==> config.mk <==
export PLATFORM = ihp-sg13g2
export DESIGN_NAME = if_stage
export DESIGN_NICKNAME = d
export VERILOG_FILES = /design/src/rtl/if_stage.sv
export SDC_FILE = /design/constraint.sdc
export NUM_CORES = 1
export LEC_CHECK = 0
export BUFFER_PORTS_ARGS = -buffer_cell sg13g2_buf_2
export CAP_MARGIN = 15
export CORE_AREA = 18 18 172 175
export DETAILED_ROUTE_END_ITERATION = 10
export DIE_AREA = 0 0 190 193
export GPL_ROUTABILITY_DRIVEN = 0
export PLACE_DENSITY = 0.7
export SLEW_MARGIN = 10
export SYNTH_ARGS = -nofsm -noshare
export SYNTH_HDL_FRONTEND = slang
export SYNTH_SLANG_ARGS = --single-unit
==> constraint.sdc <==
create_clock -name Clk -period 3 [get_ports Clk]
set_input_delay 0.45 -clock Clk [delete_from_list [all_inputs] [get_ports Clk]]
set_output_delay 0.45 -clock Clk [all_outputs]
set_load 0.005 [all_outputs]
==> src/rtl/if_stage.sv <==
// Instruction-fetch stage: PC register, PC+step adder and IF/ID pipeline register,
// with a saturating count of cycles in which the PC was held.
module if_stage #(
    parameter logic [31:0] RESET_PC = 32'h00000000,
    parameter int unsigned PC_STEP  = 4,
    parameter int unsigned CNT_W    = 16
) (
    input  logic             Clk,
    input  logic             Reset,
    input  logic             PCWrite,
    input  logic             IFIDWrite,
    input  logic             PCSrc,
    input  logic [31:0]      BranchTarget,
    input  logic             Flush,
    input  logic [31:0]      InstrIn,
    output logic [31:0]      PCOut,
    output logic [31:0]      IFID_Instruction,
    output logic [31:0]      IFID_PCPlus4,
    output logic             IFID_Valid,
    output logic [CNT_W-1:0] StallCount
);

    logic [31:0] pcPlus4;

    // Wraps modulo 2^32 by construction.
    assign pcPlus4 = PCOut + 32'(PC_STEP);

    // A pending redirect outranks a load-use hold: the branch is the older instruction.
    always_ff @(posedge Clk or posedge Reset) begin
        if (Reset) begin
            PCOut <= RESET_PC;
        end else if (PCSrc) begin
            PCOut <= BranchTarget;
        end else if (PCWrite) begin
            PCOut <= pcPlus4;
        end
    end

    always_ff @(posedge Clk or posedge Reset) begin
        if (Reset) begin
            IFID_Instruction <= '0;
            IFID_PCPlus4     <= '0;
            IFID_Valid       <= 1'b0;
        end else if (Flush) begin
            IFID_Instruction <= '0;
            IFID_PCPlus4     <= '0;
            IFID_Valid       <= 1'b0;
        end else if (IFIDWrite) begin
            IFID_Instruction <= InstrIn;
            IFID_PCPlus4     <= pcPlus4;
            IFID_Valid       <= 1'b1;
        end
    end

    always_ff @(posedge Clk or posedge Reset) begin
        if (Reset) begin
            StallCount <= '0;
        end else if (!PCWrite && !PCSrc && (StallCount != '1)) begin
            StallCount <= StallCount + CNT_W'(1);
        end
    end

endmodule

==> ihp-sg13g2_excerpts/config.mk <==
# Excerpt of ihp-sg13g2/config.mk
# A value set with ?= is a default, which the design's own settings replace.
export DONT_USE_CELLS += \
sg13g2_lgcp_1 \
sg13g2_sighold \
sg13g2_slgcp_1 \
sg13g2_dfrbp_2
export IO_PLACER_V ?= Metal2
export IO_PLACER_H ?= Metal3
export CORE_MARGIN ?= 17.5
export PLACE_DENSITY ?= 0.65
export MIN_ROUTING_LAYER    ?= Metal2
export MAX_ROUTING_LAYER    ?= Metal5
==> ihp-sg13g2_excerpts/tech.lef <==
# Excerpt of ihp-sg13g2/lef/sg13g2_tech.lef
LAYER Metal1
  TYPE ROUTING ;
  DIRECTION HORIZONTAL ;
  PITCH 0.42 ;
  WIDTH 0.16 ;
END Metal1
LAYER Metal2
  TYPE ROUTING ;
  DIRECTION VERTICAL ;
  PITCH 0.48 ;
  WIDTH 0.20 ;
END Metal2
LAYER Metal3
  TYPE ROUTING ;
  DIRECTION HORIZONTAL ;
  PITCH 0.42 ;
  WIDTH 0.20 ;
END Metal3
LAYER Metal4
  TYPE ROUTING ;
  DIRECTION VERTICAL ;
  PITCH 0.48 ;
  WIDTH 0.20 ;
END Metal4
LAYER Metal5
  TYPE ROUTING ;
  DIRECTION HORIZONTAL ;
  PITCH 0.42 ;
  WIDTH 0.20 ;
END Metal5
# Excerpt of ihp-sg13g2/lef/sg13g2_stdcell.lef
SITE CoreSite
  CLASS CORE ;
  SIZE 0.48 BY 3.78 ;
END CoreSite
==> ihp-sg13g2_excerpts/setRC.tcl <==
# Excerpt of ihp-sg13g2/setRC.tcl
# kohm/um and pF/um, for estimates until the routed wires are extracted.
set_layer_rc -layer Metal2 -resistance 2.53519E-03 -capacitance 1.69121E-04
set_layer_rc -layer Metal3 -resistance 1.54329E-03 -capacitance 1.82832E-04
set_layer_rc -layer Metal4 -resistance 6.31424E-04 -capacitance 1.66454E-04
set_layer_rc -layer Metal5 -resistance 6.84051E-04 -capacitance 8.57431E-05
set_wire_rc -signal -resistance 2.07259E-03 -capacitance 1.73072E-04
set_wire_rc -clock -resistance 2.48603E-03 -capacitance 1.44812E-04
==> ihp-sg13g2_excerpts/cells.lib <==
/* Parts of the Liberty data used for synthesis and timing (excerpt, values as in the source).
   Cells: for some kinds of gate, the type with the most instances after synthesis (run 1). Some
   cells of the worst setup path after layout (run 1) are included. Some of that path's arcs have
   their delay table, with only the index points near the path's slews and loads. Where several
   tables fit an arc's edges, the slowest sets its delay; tables that set no delay on this path are
   left out. Everything else is left out. */
/* ihp-sg13g2/lib/sg13g2_stdcell_typ_1p20V_25C.lib */
library (sg13g2_stdcell_typ_1p20V_25C) {
  delay_model : table_lookup;
  capacitive_load_unit (1,pf);
  leakage_power_unit : "1pW";
  time_unit : "1ns";
  voltage_unit : "1V";
  nom_temperature : 25;
  nom_voltage : 1.2;
  operating_conditions (sg13g2_stdcell_typ_1p20V_25C) {
    process : 1;
    temperature : 25;
    voltage : 1.2;
  }
  lu_table_template (TIMING_DELAY_7x7ds1) {
    variable_1 : input_net_transition;
    variable_2 : total_output_net_capacitance;
  }
  cell (sg13g2_a21oi_1) {
    area : 9.072;
    cell_leakage_power : 114.477;
    pin (Y) {
      direction : "output";
      function : "!((A1*A2)+B1)";
    }
    pin (A1) {
      direction : "input";
      capacitance : 0.00301392;
    }
    pin (A2) {
      direction : "input";
      capacitance : 0.00304949;
    }
    pin (B1) {
      direction : "input";
      capacitance : 0.00287829;
    }
  }
  cell (sg13g2_buf_1) {
    area : 7.2576;
    pin (X) {
      direction : "output";
      function : "A";
      timing () {
        related_pin : "A";
        timing_sense : positive_unate;
        timing_type : combinational;
        cell_rise (TIMING_DELAY_7x7ds1) {
          index_1 ("0.174, 0.3294");
          index_2 ("0.001, 0.0234");
          values ( \
            "0.103788, 0.170779", \
            "0.132908, 0.202704" \
          );
        }
      }
    }
    pin (A) {
      direction : "input";
      capacitance : 0.00226339;
    }
  }
  cell (sg13g2_dfrbpq_1) {
    area : 48.9888;
    cell_leakage_power : 510.516;
    pin (Q) {
      direction : "output";
      function : "IQ";
    }
    pin (CLK) {
      direction : "input";
      capacitance : 0.00276968;
    }
    pin (D) {
      direction : "input";
      capacitance : 0.00141962;
    }
    pin (RESET_B) {
      direction : "input";
      capacitance : 0.00508666;
    }
    ff (IQ,IQN) {
      clear : "RESET_B'";
      clocked_on : "CLK";
      next_state : "D";
    }
  }
  cell (sg13g2_nand2_1) {
    area : 7.2576;
    cell_leakage_power : 81.2456;
    pin (Y) {
      direction : "output";
      function : "!(A*B)";
    }
    pin (A) {
      direction : "input";
      capacitance : 0.00288593;
    }
    pin (B) {
      direction : "input";
      capacitance : 0.00297812;
    }
  }
  cell (sg13g2_nand4_1) {
    area : 10.8864;
    pin (Y) {
      direction : "output";
      function : "!(A*B*C*D)";
      timing () {
        related_pin : "C";
        timing_sense : negative_unate;
        timing_type : combinational;
        cell_fall (TIMING_DELAY_7x7ds1) {
          index_1 ("0.0966, 0.174");
          index_2 ("0.0234, 0.039");
          values ( \
            "0.287102, 0.410026", \
            "0.31317, 0.436788" \
          );
        }
      }
    }
    pin (A) {
      direction : "input";
      capacitance : 0.00287103;
    }
    pin (B) {
      direction : "input";
      capacitance : 0.00301034;
    }
    pin (C) {
      direction : "input";
      capacitance : 0.00302907;
    }
    pin (D) {
      direction : "input";
      capacitance : 0.00299934;
    }
  }
  cell (sg13g2_nor4_2) {
    area : 21.7728;
    pin (Y) {
      direction : "output";
      function : "!(A+B+C+D)";
      timing () {
        related_pin : "A";
        timing_sense : negative_unate;
        timing_type : combinational;
        cell_rise (TIMING_DELAY_7x7ds1) {
          index_1 ("0.3294, 0.6408");
          index_2 ("0.001, 0.0468");
          values ( \
            "0.175937, 0.465974", \
            "0.202236, 0.523651" \
          );
        }
      }
    }
    pin (A) {
      direction : "input";
      capacitance : 0.00575888;
    }
    pin (B) {
      direction : "input";
      capacitance : 0.00571716;
    }
    pin (C) {
      direction : "input";
      capacitance : 0.00567206;
    }
    pin (D) {
      direction : "input";
      capacitance : 0.00553397;
    }
  }
  cell (sg13g2_o21ai_1) {
    area : 9.072;
    cell_leakage_power : 126.64;
    pin (Y) {
      direction : "output";
      function : "!((A1+A2)*B1)";
      timing () {
        related_pin : "A2";
        timing_sense : negative_unate;
        timing_type : combinational;
        cell_rise (TIMING_DELAY_7x7ds1) {
          index_1 ("0.0186, 0.0966");
          index_2 ("0.001, 0.0234, 0.039");
          values ( \
            "0.0584838, 0.216364, 0.323736", \
            "0.0878974, 0.251992, 0.359716" \
          );
        }
      }
    }
    pin (A1) {
      direction : "input";
      capacitance : 0.00337155;
    }
    pin (A2) {
      direction : "input";
      capacitance : 0.0033406;
    }
    pin (B1) {
      direction : "input";
      capacitance : 0.00320963;
    }
  }
  cell (sg13g2_xor2_1) {
    area : 14.5152;
    pin (X) {
      direction : "output";
      function : "(A^B)";
      timing () {
        related_pin : "B";
        timing_sense : positive_unate;
        timing_type : combinational;
        when : "!A";
        cell_fall (TIMING_DELAY_7x7ds1) {
          index_1 ("0.0966, 0.174");
          index_2 ("0.001, 0.0234, 0.039");
          values ( \
            "0.112178, 0.174534, 0.210026", \
            "0.133433, 0.197358, 0.233275" \
          );
        }
      }
    }
    pin (A) {
      direction : "input";
      capacitance : 0.00574527;
    }
    pin (B) {
      direction : "input";
      capacitance : 0.00513561;
    }
  }
}
======== Word level (Yosys, flattened, before mapping) ========
Cells that the tools add are included.
word-level totals
  latch bits .............................. 0
  word-level logic and storage cells ...... 22
  output and inout port bits .............. 113
  memories ................................ 0
  register bits ........................... 113
  input bits .............................. 70
  bits in writable memories ............... 0
  memory bits (read-only) ................. 0
operators by class
  reductions and logical operators ........ 6
  multipliers ............................. 0
  equal/unequal tests ..................... 1
  add/sub/neg operators ................... 2
  $lt $le $gt $ge ......................... 0
  bitwise operators ....................... 0
  shift-type cells ........................ 0
  divide/modulo/power cells ............... 0
  multiplexer cells ....................... 8
operators with widths
  kind                                                              number
  32-bit two-way mux                                                6
  32-bit by 3-bit adder with 32-bit output (second input constant)  1
  16-bit by 1-bit adder with 16-bit output (second input constant)  1
  16-bit != test (second input constant)                            1
  2-bit nonzero test                                                2
  1-bit logical AND                                                 2
  1-bit logical NOT                                                 2
  1-bit two-way mux                                                 2

======== Longest topological paths before layout ========
Gate-level depths: netlist (run 1).
  word-level depth ........................ 3
  gate-level depth with buffers ........... 9
  mapped depth without buffers ............ 5

======== Worst setup path before layout (run 1) ========
Ideal clock, no wire load.
  path kind ............................... input port to flip-flop
  from .................................... input port PCWrite
  to ...................................... register PCOut[27]
  library setup time ...................... 0.128 ns
  cell stages on the path ................. 6
  data required time ...................... 2.872 ns
  path buffers ............................ 1
  slack ................................... 1.584 ns
  arrival time ............................ 1.287 ns
  cell sequence ........................... buf_2 -> nand4_1 -> nor4_1 -> nand4_1 -> xor2_1 -> o21ai_1
on the way
  word-level cells in the longest chain between the ends .. 1
ends and longest elaborated chain
  what                          line  RTL
  from (decl)                   10    input logic PCWrite,
  2-bit nonzero test (no line)  --
  to (signal assigned)          33    PCOut <= BranchTarget;
  to (signal assigned)          35    PCOut <= pcPlus4;
  to (decl)                     16    output logic [31:0] PCOut,
No other way between the ends.
A chain may end at the register's enable or synchronous reset.

======== Worst setup path after layout (run 1) ========
  from .................................... register PCOut[4]
  to ...................................... register PCOut[28]
on the way
  word-level cells in the longest chain between the ends .. 3
ends and longest elaborated chain
  what                                      line  RTL
  32-bit by 3-bit adder with 32-bit output  26    assign pcPlus4 = PCOut + 32'(PC_STEP);
  32-bit two-way mux                        34    end else if (PCWrite) begin
  32-bit two-way mux                        32    end else if (PCSrc) begin
No other way between the ends. The select of a mux whose other input is x is not followed.

======== The excerpt's cells in the synthesized netlist (run 1) ========
instances and area
  library cell                   number  area of all instances (sq um)
  dfrbpq_1                       113     5,535.7
  nand2_1                        87      631.4
  a21oi_1                        69      626.0
  o21ai_1                        57      517.1
  xor2_1                         42      609.6
  buf_1                          35      254.0
  nand4_1                        24      261.3
  nor4_2                         2       43.5
  types not in the excerpt (21)  171     1,952.3
  all cells                      600     10,431.0

======== Slew, load and delay along the final worst setup path (run 1) ========
Loads are pin plus wire capacitance. Wire resistance can move a delay away from a plain table lookup.
launch
  path kind ............................... flip-flop to flip-flop
  launch clock arrival .................... 0.3580 ns
arcs
  library cell  pins      transitions   input wire delay (ns)  input slew (ns)  load capacitance (pF)  cell delay (ns)
  dfrbpq_1      CLK -> Q  rise -> rise  0.0000                 0.0219           0.0361                 0.2581
  nand4_1       C -> Y    rise -> fall  0.0009                 0.1517           0.0307                 0.3631
  nor4_2        A -> Y    fall -> rise  0.0009                 0.3582           0.0260                 0.3381
  buf_1         A -> X    rise -> rise  0.0006                 0.2800           0.0228                 0.1906
  nand4_1       D -> Y    rise -> fall  0.0002                 0.1019           0.0064                 0.1540
  xor2_1        B -> X    fall -> fall  0.0001                 0.1199           0.0039                 0.1267
  o21ai_1       A2 -> Y   fall -> rise  0.0000                 0.0601           0.0048                 0.1011
end of the path
  arrival time ............................ 1.8925 ns
  data required time ...................... 3.2278 ns
  slack ................................... 1.3352 ns

==> results.py, run 1 <==
metrics = {
    "global_route": {
        "gr-total-overflow": 0,
        "antenna_violations_before_repair": 0,
        "grt_pass1_wl_mm": 35.34,
        "first_global_vias": 5312,
        "grt.total_usage_pct": 8.412,
        "pin_count_of_the_biggest_net_entering_global_routing": 17,
    },
    "cts": {
        "clk_pin_slew_ns": 0.02,
        "postCtsSetupRepairBufs": 0,
        "cts_made_buffers": 49,
        "cts-hold-fix-buffers": 0,
        "post_cts_resize_count": 0,
        "htree_num_levels": 5,
        "numClockSinks": 113,
        "clk_latency_ns": 0.37,
        "cts.root.buffer_cell": "buf_8",
        "max_clock_buf_depth": 3,
        "cts_tree": "done",
    },
    "synthesis": {
        "yosys_register_bits": 113,
        "synthesis.area_per_instance_um2": 17.38,
        "yosys_warnings": 1,
        "synthDistinctLibCells": 29,
        "syn_area_mm2": 0.01043,
        "largest_area_contributor_in_the_netlist": "dfrbpq_1",
        "syn_inst": 600,
        "netlist.area_leader.share_pct": 53.07,
        "yosys-top-cells-area": "dfrbpq_1 (53%), nand2_1 (6.1%), a21oi_1 (6.0%)",
        "seq_area_frac_synth_pct": 53.07,
        "postSynth.topFlopCell": "dfrbpq_1",
        "synth_most_common_cell": "dfrbpq_1",
        "syn-num-nets": 670,
        "synth_common_cells": "dfrbpq_1 (113), nand2_1 (87), a21oi_1 (69), o21ai_1 (57), xor2_1 (42)",
    },
    "setup_path": {
        "startpoint": "PCOut[4]$_DFFE_PP0P_",
        "crit_fanout": 7,
        "worst_setup_path_end_kind": "flop",
        "cpMaxStageDelayCell": "nand4_1",
        "timing.critical_path.required_ns": 3.23,
        "cp_num_buf_inv": 1,
        "cpLargestDelayFamily": "simple AND/OR/NAND/NOR gates",
        "setup.worst_path.class": "flop to flop",
        "crit_path_max_incr_delay_ns": 0.36,
        "worst_setup_path_start_kind": "flop",
        "path_common_cell": "nand4_1",
        "timing.rr.start": "PCOut[4]$_DFFE_PP0P_",
        "crit_chain": "nand4_1, nor4_2, buf_1, nand4_1, xor2_1, o21ai_1",
        "timing.critical_path.arrival_ns": 1.89,
    },
    "sta": {
        "finalCritPeriodShare_pct": 55.49,
        "setup-tns-final_ns": 0,
        "fanout_violations": 1,
        "finalMaxSlewViolations": 0,
        "fin_ws_ns": 1.335,
        "finalClockSkew_ns": 0.01021,
        "timing.fmax_mhz": 600.7,
        "setup-violations-final": 0,
        "worst-slew-pin-transition_ns": 0.3582,
        "grt_setup_unrepaired": "no",
        "min_period_ns": 1.665,
        "report.final.hold_viol_count": 0,
        "timing.slew.headroom_pct": 85.71,
        "fin_hold_ws_ns": 0.2467,
    },
    "floorplan": {
        "die-area_mm2": 0.03667,
        "initial_utilization_pct": 43.82,
        "rows": 41,
        "tap_cells": 0,
        "top_level_ports": 183,
        "dieHeight_um": 193,
        "design.core.area_mm2": 0.02380,
        "width_of_the_die_um": 190,
    },
    "drt": {
        "wirelength_metal2_mm": 11.52,
        "vias_per_cell": 5.857,
        "routed-wl-metal4_um": 347,
        "ant_nets": 0,
        "drt-wirelength-per-cell_um": 26.93,
        "routed-wl-metal3_mm": 11.12,
        "dr_total_vias": 5002,
        "drt_first_iter_violations": 289,
        "route.final.wire_length_mm": 23.00,
        "drt-pass1-iter-count": 4,
        "detail_route.drc_violations": 0,
    },
    "pwr": {
        "power.share.clock_pct": 45.4,
        "comb_power_share_pct": 7.5,
        "power_report.internal_total_w": 0.003964,
        "report.power.total_w": 0.004837,
        "power_frac_seq_pct": 47.1,
        "net-switching-power_w": 0.0008720,
        "switching_share_pct": 18.03,
        "power_leakage_nw": 748.3,
        "power_density_mw_per_mm2": 359.2,
        "irDropWorstVdd_mv": 4.495,
    },
    "cells_and_area": {
        "antenna_cells": 0,
        "area_used_by_sequential_logic_in_the_layout_mm2": 0.005536,
        "post_route_cells_drive_above_1_share_pct": 28.10,
        "filler_cell_count_in_the_final_layout": 1274,
        "multiInputGateArea_mm2": 0.004169,
        "nNetsFinal": 911,
        "area_growth_pct": 29.10,
    },
    "min_path": {
        "hp-class": "primary input to flop",
        "hold_path_startpoint": "BranchTarget[22]",
    },
    "placed_design": {
        "place.detailed.hpwl_mm": 18.20,
        "dp_worst_setup_slack_ns": 1.241,
        "io_buffer_count": 182,
    },
    "run": {
        "drv.max_cap_violation_count": 0,
    },
    "status": {
        "status": "finished with violations",
        "violated_checks": "fanout limit",
    },
}
final cells by class:
class	count	area share, %
multi-input combinational	422	30.96
timing repair buffer	249	15.91
clock inverter	15	0.6063
inverter	6	0.2425
clock buffer	49	11.17
sequential	113	41.11
registers in the layout, summed over array words and instances (netlist names):
name and cells:
IFID_Instruction 32, IFID_PCPlus4 32, IFID_Valid 1, PCOut 32, StallCount 16
final timing paths:
path	to	slack (ns)	cells past startpoint
min in group asynchronous	IFID_Instruction[28]$_DFFE_PP0P_	0.44	2
max	PCOut[28]$_DFFE_PP0P_	1.34	6
max reg2reg	PCOut[28]$_DFFE_PP0P_	1.34	6
max in group asynchronous	IFID_PCPlus4[6]$_DFFE_PP0P_	1.83	5
min	PCOut[22]$_DFFE_PP0P_	0.25	3
min reg2reg	StallCount[13]$_DFFE_PP0P_	0.29	1
placed cells by master (no fill, tap or decap):
master and n:
mux2_1 4, buf_8 33, nand3_1 26, nand2_1 87, nor2_2 1, nor2_1 18, and2_1 8, dfrbpq_1 113
xor2_1 42, a21oi_1 69, nor4_1 2, nand4_1 24, xnor2_1 22, nor3_2 2, a21oi_2 1, buf_2 185
inv_1 21, nor3_1 4, nor2b_1 3, and4_1 7, nor4_2 2, or2_1 2, buf_16 16, buf_1 64
and3_1 3, o21ai_1 57, a21o_1 1, nand2b_1 37
layer usage:
metal	up-vias	share of wire, %	global-route usage [%]
Metal3	64	48	14.31
Metal2	2327	50	20.00
Metal5	-	0.070	0
Metal1	2606	-	-
Metal4	5	1.5	0
through the flow:
step	std cells	utilization [%]	cell area, µm²
2_1_floorplan	600	-	10430
3_3_place_gp	790	49.91	11880
3_5_place_dp	790	49.91	11880
4_1_cts	854	56.57	13470
5_1_grt	854	56.57	13470
6_report	854	56.57	13470
cells by family after synthesis:
logic type / count (synthesis) / synth area share (%)
simple gates: 226 / 19.15
compound gates: 128 / 11.22
flops: 113 / 53.07
buf+inv: 65 / 6.958
xor+xnor: 64 / 8.906
mux: 4 / 0.6958
power groups by stage:
stage / Clock, W / Combinational, W / Sequential (W)
final: 0.00219 / 0.000364 / 0.00228
after global routing: 0.00231 / 0.000406 / 0.00229
after CTS: 0.00222 / 0.000370 / 0.00228
after detailed placement: 0 / 0.000367 / 0.00229
after global placement: 0 / 0.000359 / 0.00228
after floorplan: 0 / 0.000222 / 0.00228
worst register-to-register path, stage delays in order, from the launching register on:
cell and delay [ns]:
dfrbpq_1 0.26, nand4_1 0.36, nor4_2 0.34, buf_1 0.19
nand4_1 0.15, xor2_1 0.13, o21ai_1 0.10
Power figures use the tool's default switching activity.
==> run 2: changes to the inputs <==
Clock period 3 ns to 1.7 ns, I/O delays scaled along.
==> run 2 against run 1 <==
The flow still finishes with violations (fanout limit). Via count up 1.6%. Final cell count up 1.6%. Fmax up 8.2%. Critical path type unchanged. Largest cell class unchanged. Highest routed layer unchanged.
==> results.py, run 2 (synthesis results as in run 1) <==
metrics = {
    "setup_path": {
        "worst_setup_path_end_kind": "flop",
        "startpoint": "PCOut[4]$_DFFE_PP0P_",
        "worst_setup_path_start_kind": "flop",
        "timing.rr.start": "PCOut[4]$_DFFE_PP0P_",
        "timing.reg2reg.setup_slack_ns": 0.16,
        "timing.critical_path.required_ns": 1.94,
        "setup.worst_path.class": "flop to flop",
        "ff_to_ff_end": "PCOut[19]$_DFFE_PP0P_",
        "crit_fanout": 8,
        "rr_worst_depth": 6,
        "timing.critical_path.arrival_ns": 1.78,
    },
    "sta": {
        "setup-tns-final_ns": 0,
        "report.final.hold_viol_count": 0,
        "finalCritPeriodShare_pct": 90.53,
        "worst-slew-pin-transition_ns": 0.4021,
        "finalMaxSlewViolations": 0,
        "grt_setup_unrepaired": "no",
        "setup-violations-final": 0,
        "timing.fmax_mhz": 649.8,
        "finalClockSkew_ns": 0.005330,
        "timing.slew.headroom_pct": 83.96,
        "fanout_violations": 1,
        "fin_ws_ns": 0.1610,
        "min_period_ns": 1.539,
    },
    "global_route": {
        "first_global_vias": 5311,
        "antenna_violations_before_repair": 0,
        "grt.total_usage_pct": 8.830,
        "gr-total-overflow": 0,
        "grt_pass1_wl_mm": 36.53,
        "pin_count_of_the_biggest_net_entering_global_routing": 17,
    },
    "cts": {
        "max_clock_buf_depth": 3,
        "clk_pin_slew_ns": 0.02,
        "cts.root.buffer_cell": "buf_8",
        "cts_tree": "done",
        "cts_made_buffers": 49,
        "postCtsSetupRepairBufs": 0,
        "htree_num_levels": 5,
        "clk_latency_ns": 0.37,
        "numClockSinks": 113,
    },
    "floorplan": {
        "die-area_mm2": 0.03667,
        "width_of_the_die_um": 190,
        "top_level_ports": 183,
        "dieHeight_um": 193,
        "rows": 41,
        "design.core.area_mm2": 0.02380,
        "initial_utilization_pct": 43.82,
        "tap_cells": 0,
    },
    "cells_and_area": {
        "area_used_by_sequential_logic_in_the_layout_mm2": 0.005536,
        "multiInputGateArea_mm2": 0.004171,
        "commonest_non_fill_non_tap_cells_in_the_layout": "buf_2 (184), dfrbpq_1 (113), nand2_1 (87)",
        "largest_regs": "IFID_Instruction x32, IFID_PCPlus4 x32, PCOut x32",
        "area_growth_pct": 30.09,
        "layout_commonest_cell": "buf_2",
        "nNetsFinal": 925,
        "post_route_cells_drive_above_1_share_pct": 27.76,
        "filler_cell_count_in_the_final_layout": 1272,
        "antenna_cells": 0,
    },
    "drt": {
        "route.final.wire_length_mm": 24.06,
        "vias_per_cell": 5.854,
        "detail_route.drc_violations": 0,
        "drt_first_iter_violations": 314,
        "drt-wirelength-per-cell_um": 27.72,
        "dr_total_vias": 5081,
        "ant_nets": 0,
        "drt-pass1-iter-count": 5,
    },
    "pwr": {
        "power_density_mw_per_mm2": 633.5,
        "power_leakage_nw": 740.0,
        "irDropWorstVdd_mv": 7.609,
    },
    "status": {
        "violated_checks": "fanout limit",
        "status": "finished with violations",
    },
    "min_path": {
        "hold-path-endpoint": "PCOut[18]$_DFFE_PP0P_",
        "worstHoldPathCells": 3,
        "hp-class": "primary input to flop",
        "hold_path_startpoint": "BranchTarget[18]",
    },
    "placed_design": {
        "place.detailed.hpwl_mm": 18.77,
        "dp_worst_setup_slack_ns": 0.1435,
        "io_buffer_count": 182,
    },
    "run": {
        "drv.max_cap_violation_count": 0,
    },
}
==> run 2: changes by cell type in the layout (fill, tap and decap cells not counted) <==
cell | before | now
buf_1 | 64 | 79
and4_1 | 7 | 6
and4_2 | 0 | 1
buf_2 | 185 | 184
inv_1 | 21 | 20
inv_2 | 0 | 1
==> run 2: critical path, cell delays in order, from the launching register on <==
cell and delay, ns:
dfrbpq_1 0.25, and4_2 0.30, and4_1 0.28, buf_1 0.18, nand4_1 0.18, xor2_1 0.14
o21ai_1 0.09
==> run 2: worst max-delay path by stage <==
stage | to | slack [ns] | cells past startpoint
2_1_floorplan | IFID_Instruction[0]$_DFFE_PP0P_ | 0.25 | 1
3_3_place_gp | PCOut[27]$_DFFE_PP0P_ | 0.18 | 6
3_5_place_dp | PCOut[19]$_DFFE_PP0P_ | 0.14 | 6
4_1_cts | PCOut[19]$_DFFE_PP0P_ | 0.11 | 6
5_1_grt | PCOut[28]$_DFFE_PP0P_ | 0.006 | 5
6_report | PCOut[19]$_DFFE_PP0P_ | 0.16 | 6
==> run 2: where the power goes <==
part	internal, W	switching, W
Combinational	0.000322	0.000338
Clock	0.00281	0.00111
Sequential	0.00387	0.000144
Total	0.00700	0.00159
==> run 2: through the flow <==
step                      instances  total power [W]  util (%)  instance area, µm²  hold WS [ns]
after global routing            868         0.008881     57.00               13570       0.02971
after floorplan                 600         0.004394         -               10430        0.2766
after detailed placement        804         0.004702     50.34               11980        0.2847
final                           868         0.008596     57.00               13570       0.05263
after CTS                       868         0.008637     57.00               13570       0.03045
after global placement          804         0.004675     50.34               11980        0.2827
==> run 2: area by class of cell <==
type / instances / share of cell area [%]
inverter: 6 / 0.2540
clock inverter: 15 / 0.6017
clock buffer: 49 / 11.08
sequential: 113 / 40.79
timing repair buffer: 263 / 16.53
multi-input combinational: 422 / 30.74
==> run 2: repair_timing <==
action	CTS	global route
endpoints found under the setup margin	0	3
gates resized for setup	0	1
hold buffers	0	0
==> run 2: metal layers <==
layer / GRT usage [%] / part of all wire (%) / up-vias / wire length (µm)
Metal3: 14.24 / 46 / 76 / 11010
Metal4: 0 / 1.3 / 5 / 322
Metal5: 0 / 0.23 / - / 56
Metal2: 22.02 / 53 / 2361 / 12670
Metal1: - / - / 2639 / -
==> run 3: changes to the inputs <==
Settings changed: CTS_BUF_LIST set to sg13g2_buf_16.
==> run 3 against run 2 <==
The flow still finishes with violations (fanout limit). Utilization is 3.0 points higher. Setup slack better by 0.0054 ns. Clock power is 41% higher. Sequential share of layout area is 2.1 points lower. Hold slack better by 0.085 ns. First-iteration DRC count is 1.3% lower. Clock skew is 0.0026 ns lower. Die area stayed put. Combinational power hardly changed. Critical path depth stayed put. Register-to-register slack hardly changed. Critical path type unchanged. Largest power group is now the clock network.
==> results.py, run 3 (synthesis results as in run 1) <==
metrics = {
    "floorplan": {
        "design.core.area_mm2": 0.02380,
        "width_of_the_die_um": 190,
        "dieHeight_um": 193,
        "initial_utilization_pct": 43.82,
        "tap_cells": 0,
        "die-area_mm2": 0.03667,
        "top_level_ports": 183,
        "rows": 41,
    },
    "global_route": {
        "grt_pass1_wl_mm": 36.94,
        "gr-total-overflow": 0,
        "first_global_vias": 5310,
        "grt.total_usage_pct": 8.967,
        "antenna_violations_before_repair": 0,
        "pin_count_of_the_biggest_net_entering_global_routing": 17,
    },
    "cells_and_area": {
        "area_used_by_sequential_logic_in_the_layout_mm2": 0.005536,
        "nNetsFinal": 925,
        "post_route_cells_drive_above_1_share_pct": 27.76,
        "layout_commonest_cell": "buf_2",
        "layout.cells.non_filler": 868,
        "area_growth_pct": 36.98,
        "filler_cell_count_in_the_final_layout": 1199,
        "antenna_cells": 0,
        "largest_regs": "IFID_Instruction x32, IFID_PCPlus4 x32, PCOut x32",
        "multiInputGateArea_mm2": 0.004171,
        "commonest_non_fill_non_tap_cells_in_the_layout": "buf_2 (184), dfrbpq_1 (113), nand2_1 (87)",
    },
    "sta": {
        "worst-slew-pin-transition_ns": 0.4077,
        "fanout_violations": 1,
        "setup-violations-final": 0,
        "report.final.hold_viol_count": 0,
        "finalClockSkew_ns": 0.002776,
        "min_period_ns": 1.534,
        "timing.fmax_mhz": 652.1,
        "finalMaxSlewViolations": 0,
        "setup-tns-final_ns": 0,
        "finalCritPeriodShare_pct": 90.21,
        "grt_setup_unrepaired": "no",
        "timing.slew.headroom_pct": 83.74,
    },
    "drt": {
        "drt-pass1-iter-count": 4,
        "route.final.wire_length_mm": 24.36,
        "detail_route.drc_violations": 0,
        "drt_first_iter_violations": 310,
        "drt-wirelength-per-cell_um": 28.06,
        "vias_per_cell": 5.935,
        "dr_total_vias": 5152,
        "ant_nets": 0,
    },
    "setup_path": {
        "endpoint": "PCOut[19]$_DFFE_PP0P_",
        "timing.critical_path.required_ns": 1.85,
        "worst_setup_path_start_kind": "flop",
        "crit_chain": "and4_2, and4_1, buf_1, nand4_1, xor2_1, o21ai_1",
        "timing.reg2reg.setup_slack_ns": 0.17,
        "timing.rr.start": "PCOut[4]$_DFFE_PP0P_",
        "crit_fanout": 8,
        "ff_to_ff_end": "PCOut[19]$_DFFE_PP0P_",
        "rr_worst_depth": 6,
        "worst_setup_path_end_kind": "flop",
        "setup.worst_path.class": "flop to flop",
        "timing.critical_path.arrival_ns": 1.69,
        "crit_path_max_incr_delay_ns": 0.29,
        "startpoint": "PCOut[4]$_DFFE_PP0P_",
        "cpMaxStageDelayCell": "and4_2",
    },
    "status": {
        "violated_checks": "fanout limit",
        "status": "finished with violations",
    },
    "pwr": {
        "power_density_mw_per_mm2": 714.4,
        "irDropWorstVdd_mv": 6.713,
        "power_leakage_nw": 720.5,
    },
    "cts": {
        "max_clock_buf_depth": 3,
        "cts.root.buffer_cell": "buf_16",
        "cts_made_buffers": 49,
        "cts_tree": "done",
        "htree_num_levels": 5,
        "clk_latency_ns": 0.28,
        "clk_pin_slew_ns": 0.02,
        "numClockSinks": 113,
    },
    "run": {
        "drv.max_cap_violation_count": 0,
    },
    "placed_design": {
        "placedCellCount": 804,
        "io_buffer_count": 182,
        "place.detailed.hpwl_mm": 18.77,
    },
    "min_path": {
        "hp-class": "primary input to flop",
    },
}
==> run 3: cell types whose count changed in the layout (fill, tap and decap cells not counted) <==
cell | previous run | this run
buf_16 | 16 | 49
buf_8 | 33 | 0
==> run 3: cell type report <==
| type | count | share of cell area (%) |
|---|---|---|
| clock buffer | 49 | 15.56 |
| clock inverter | 15 | 0.5714 |
| inverter | 6 | 0.2413 |
| multi-input combinational | 422 | 29.19 |
| sequential | 113 | 38.74 |
| timing repair buffer | 263 | 15.70 |
==> run 3: per-layer routing <==
metal	up-vias	routed length, µm	track usage [%]
Metal4	2	471	0
Metal3	108	11120	14.27
Metal5	-	6	0
Metal2	2393	12760	22.62
Metal1	2649	-	-
==> run 3: report_power, final <==
part           switching, W  internal [W]  total [W]
Clock               0.00133       0.00419    0.00553
Sequential         0.000145       0.00387    0.00402
Combinational      0.000341      0.000322   0.000664
==> run 3: worst max-delay path, delay by kind of cell, from the launching register on <==
family | cells | cell delay [ns]
compound gates | 1 | 0.09
xor+xnor | 1 | 0.14
buf+inv | 1 | 0.18
flops | 1 | 0.25
simple gates | 3 | 0.74
==> run 3: metrics by stage <==
step	power, W	setup slack (ns)	hold WS, ns	util (%)	instance area (µm²)
after floorplan	0.004394	0.2470	0.2766	-	10430
after global placement	0.004675	0.1810	0.2827	50.34	11980
after detailed placement	0.004702	0.1435	0.2847	50.34	11980
after CTS	0.01025	0.1168	0.1132	60.02	14290
after global routing	0.01049	0.008011	0.1143	60.02	14290
final	0.01021	0.1664	0.1376	60.02	14290
==> run 3: repair_timing <==
action,in CTS,in global routing
resized for setup,0,1
hold buffers,0,0
setup endpoints to repair,0,3
setup buffers,0,0
==> run 3: worst min path at each step <==
stage                                     from                          endpoint  slack [ns]  depth (start not counted)
floorplan           StallCount[13]$_DFFE_PP0P_        StallCount[13]$_DFFE_PP0P_        0.28                          1
global placement    StallCount[13]$_DFFE_PP0P_        StallCount[13]$_DFFE_PP0P_        0.28                          1
detailed placement  StallCount[13]$_DFFE_PP0P_        StallCount[13]$_DFFE_PP0P_        0.28                          1
CTS                            BranchTarget[6]              PCOut[6]$_DFFE_PP0P_        0.11                          3
global route                       InstrIn[19]  IFID_Instruction[19]$_DFFE_PP0P_        0.11                          3
finish                        BranchTarget[18]             PCOut[18]$_DFFE_PP0P_        0.14                          3
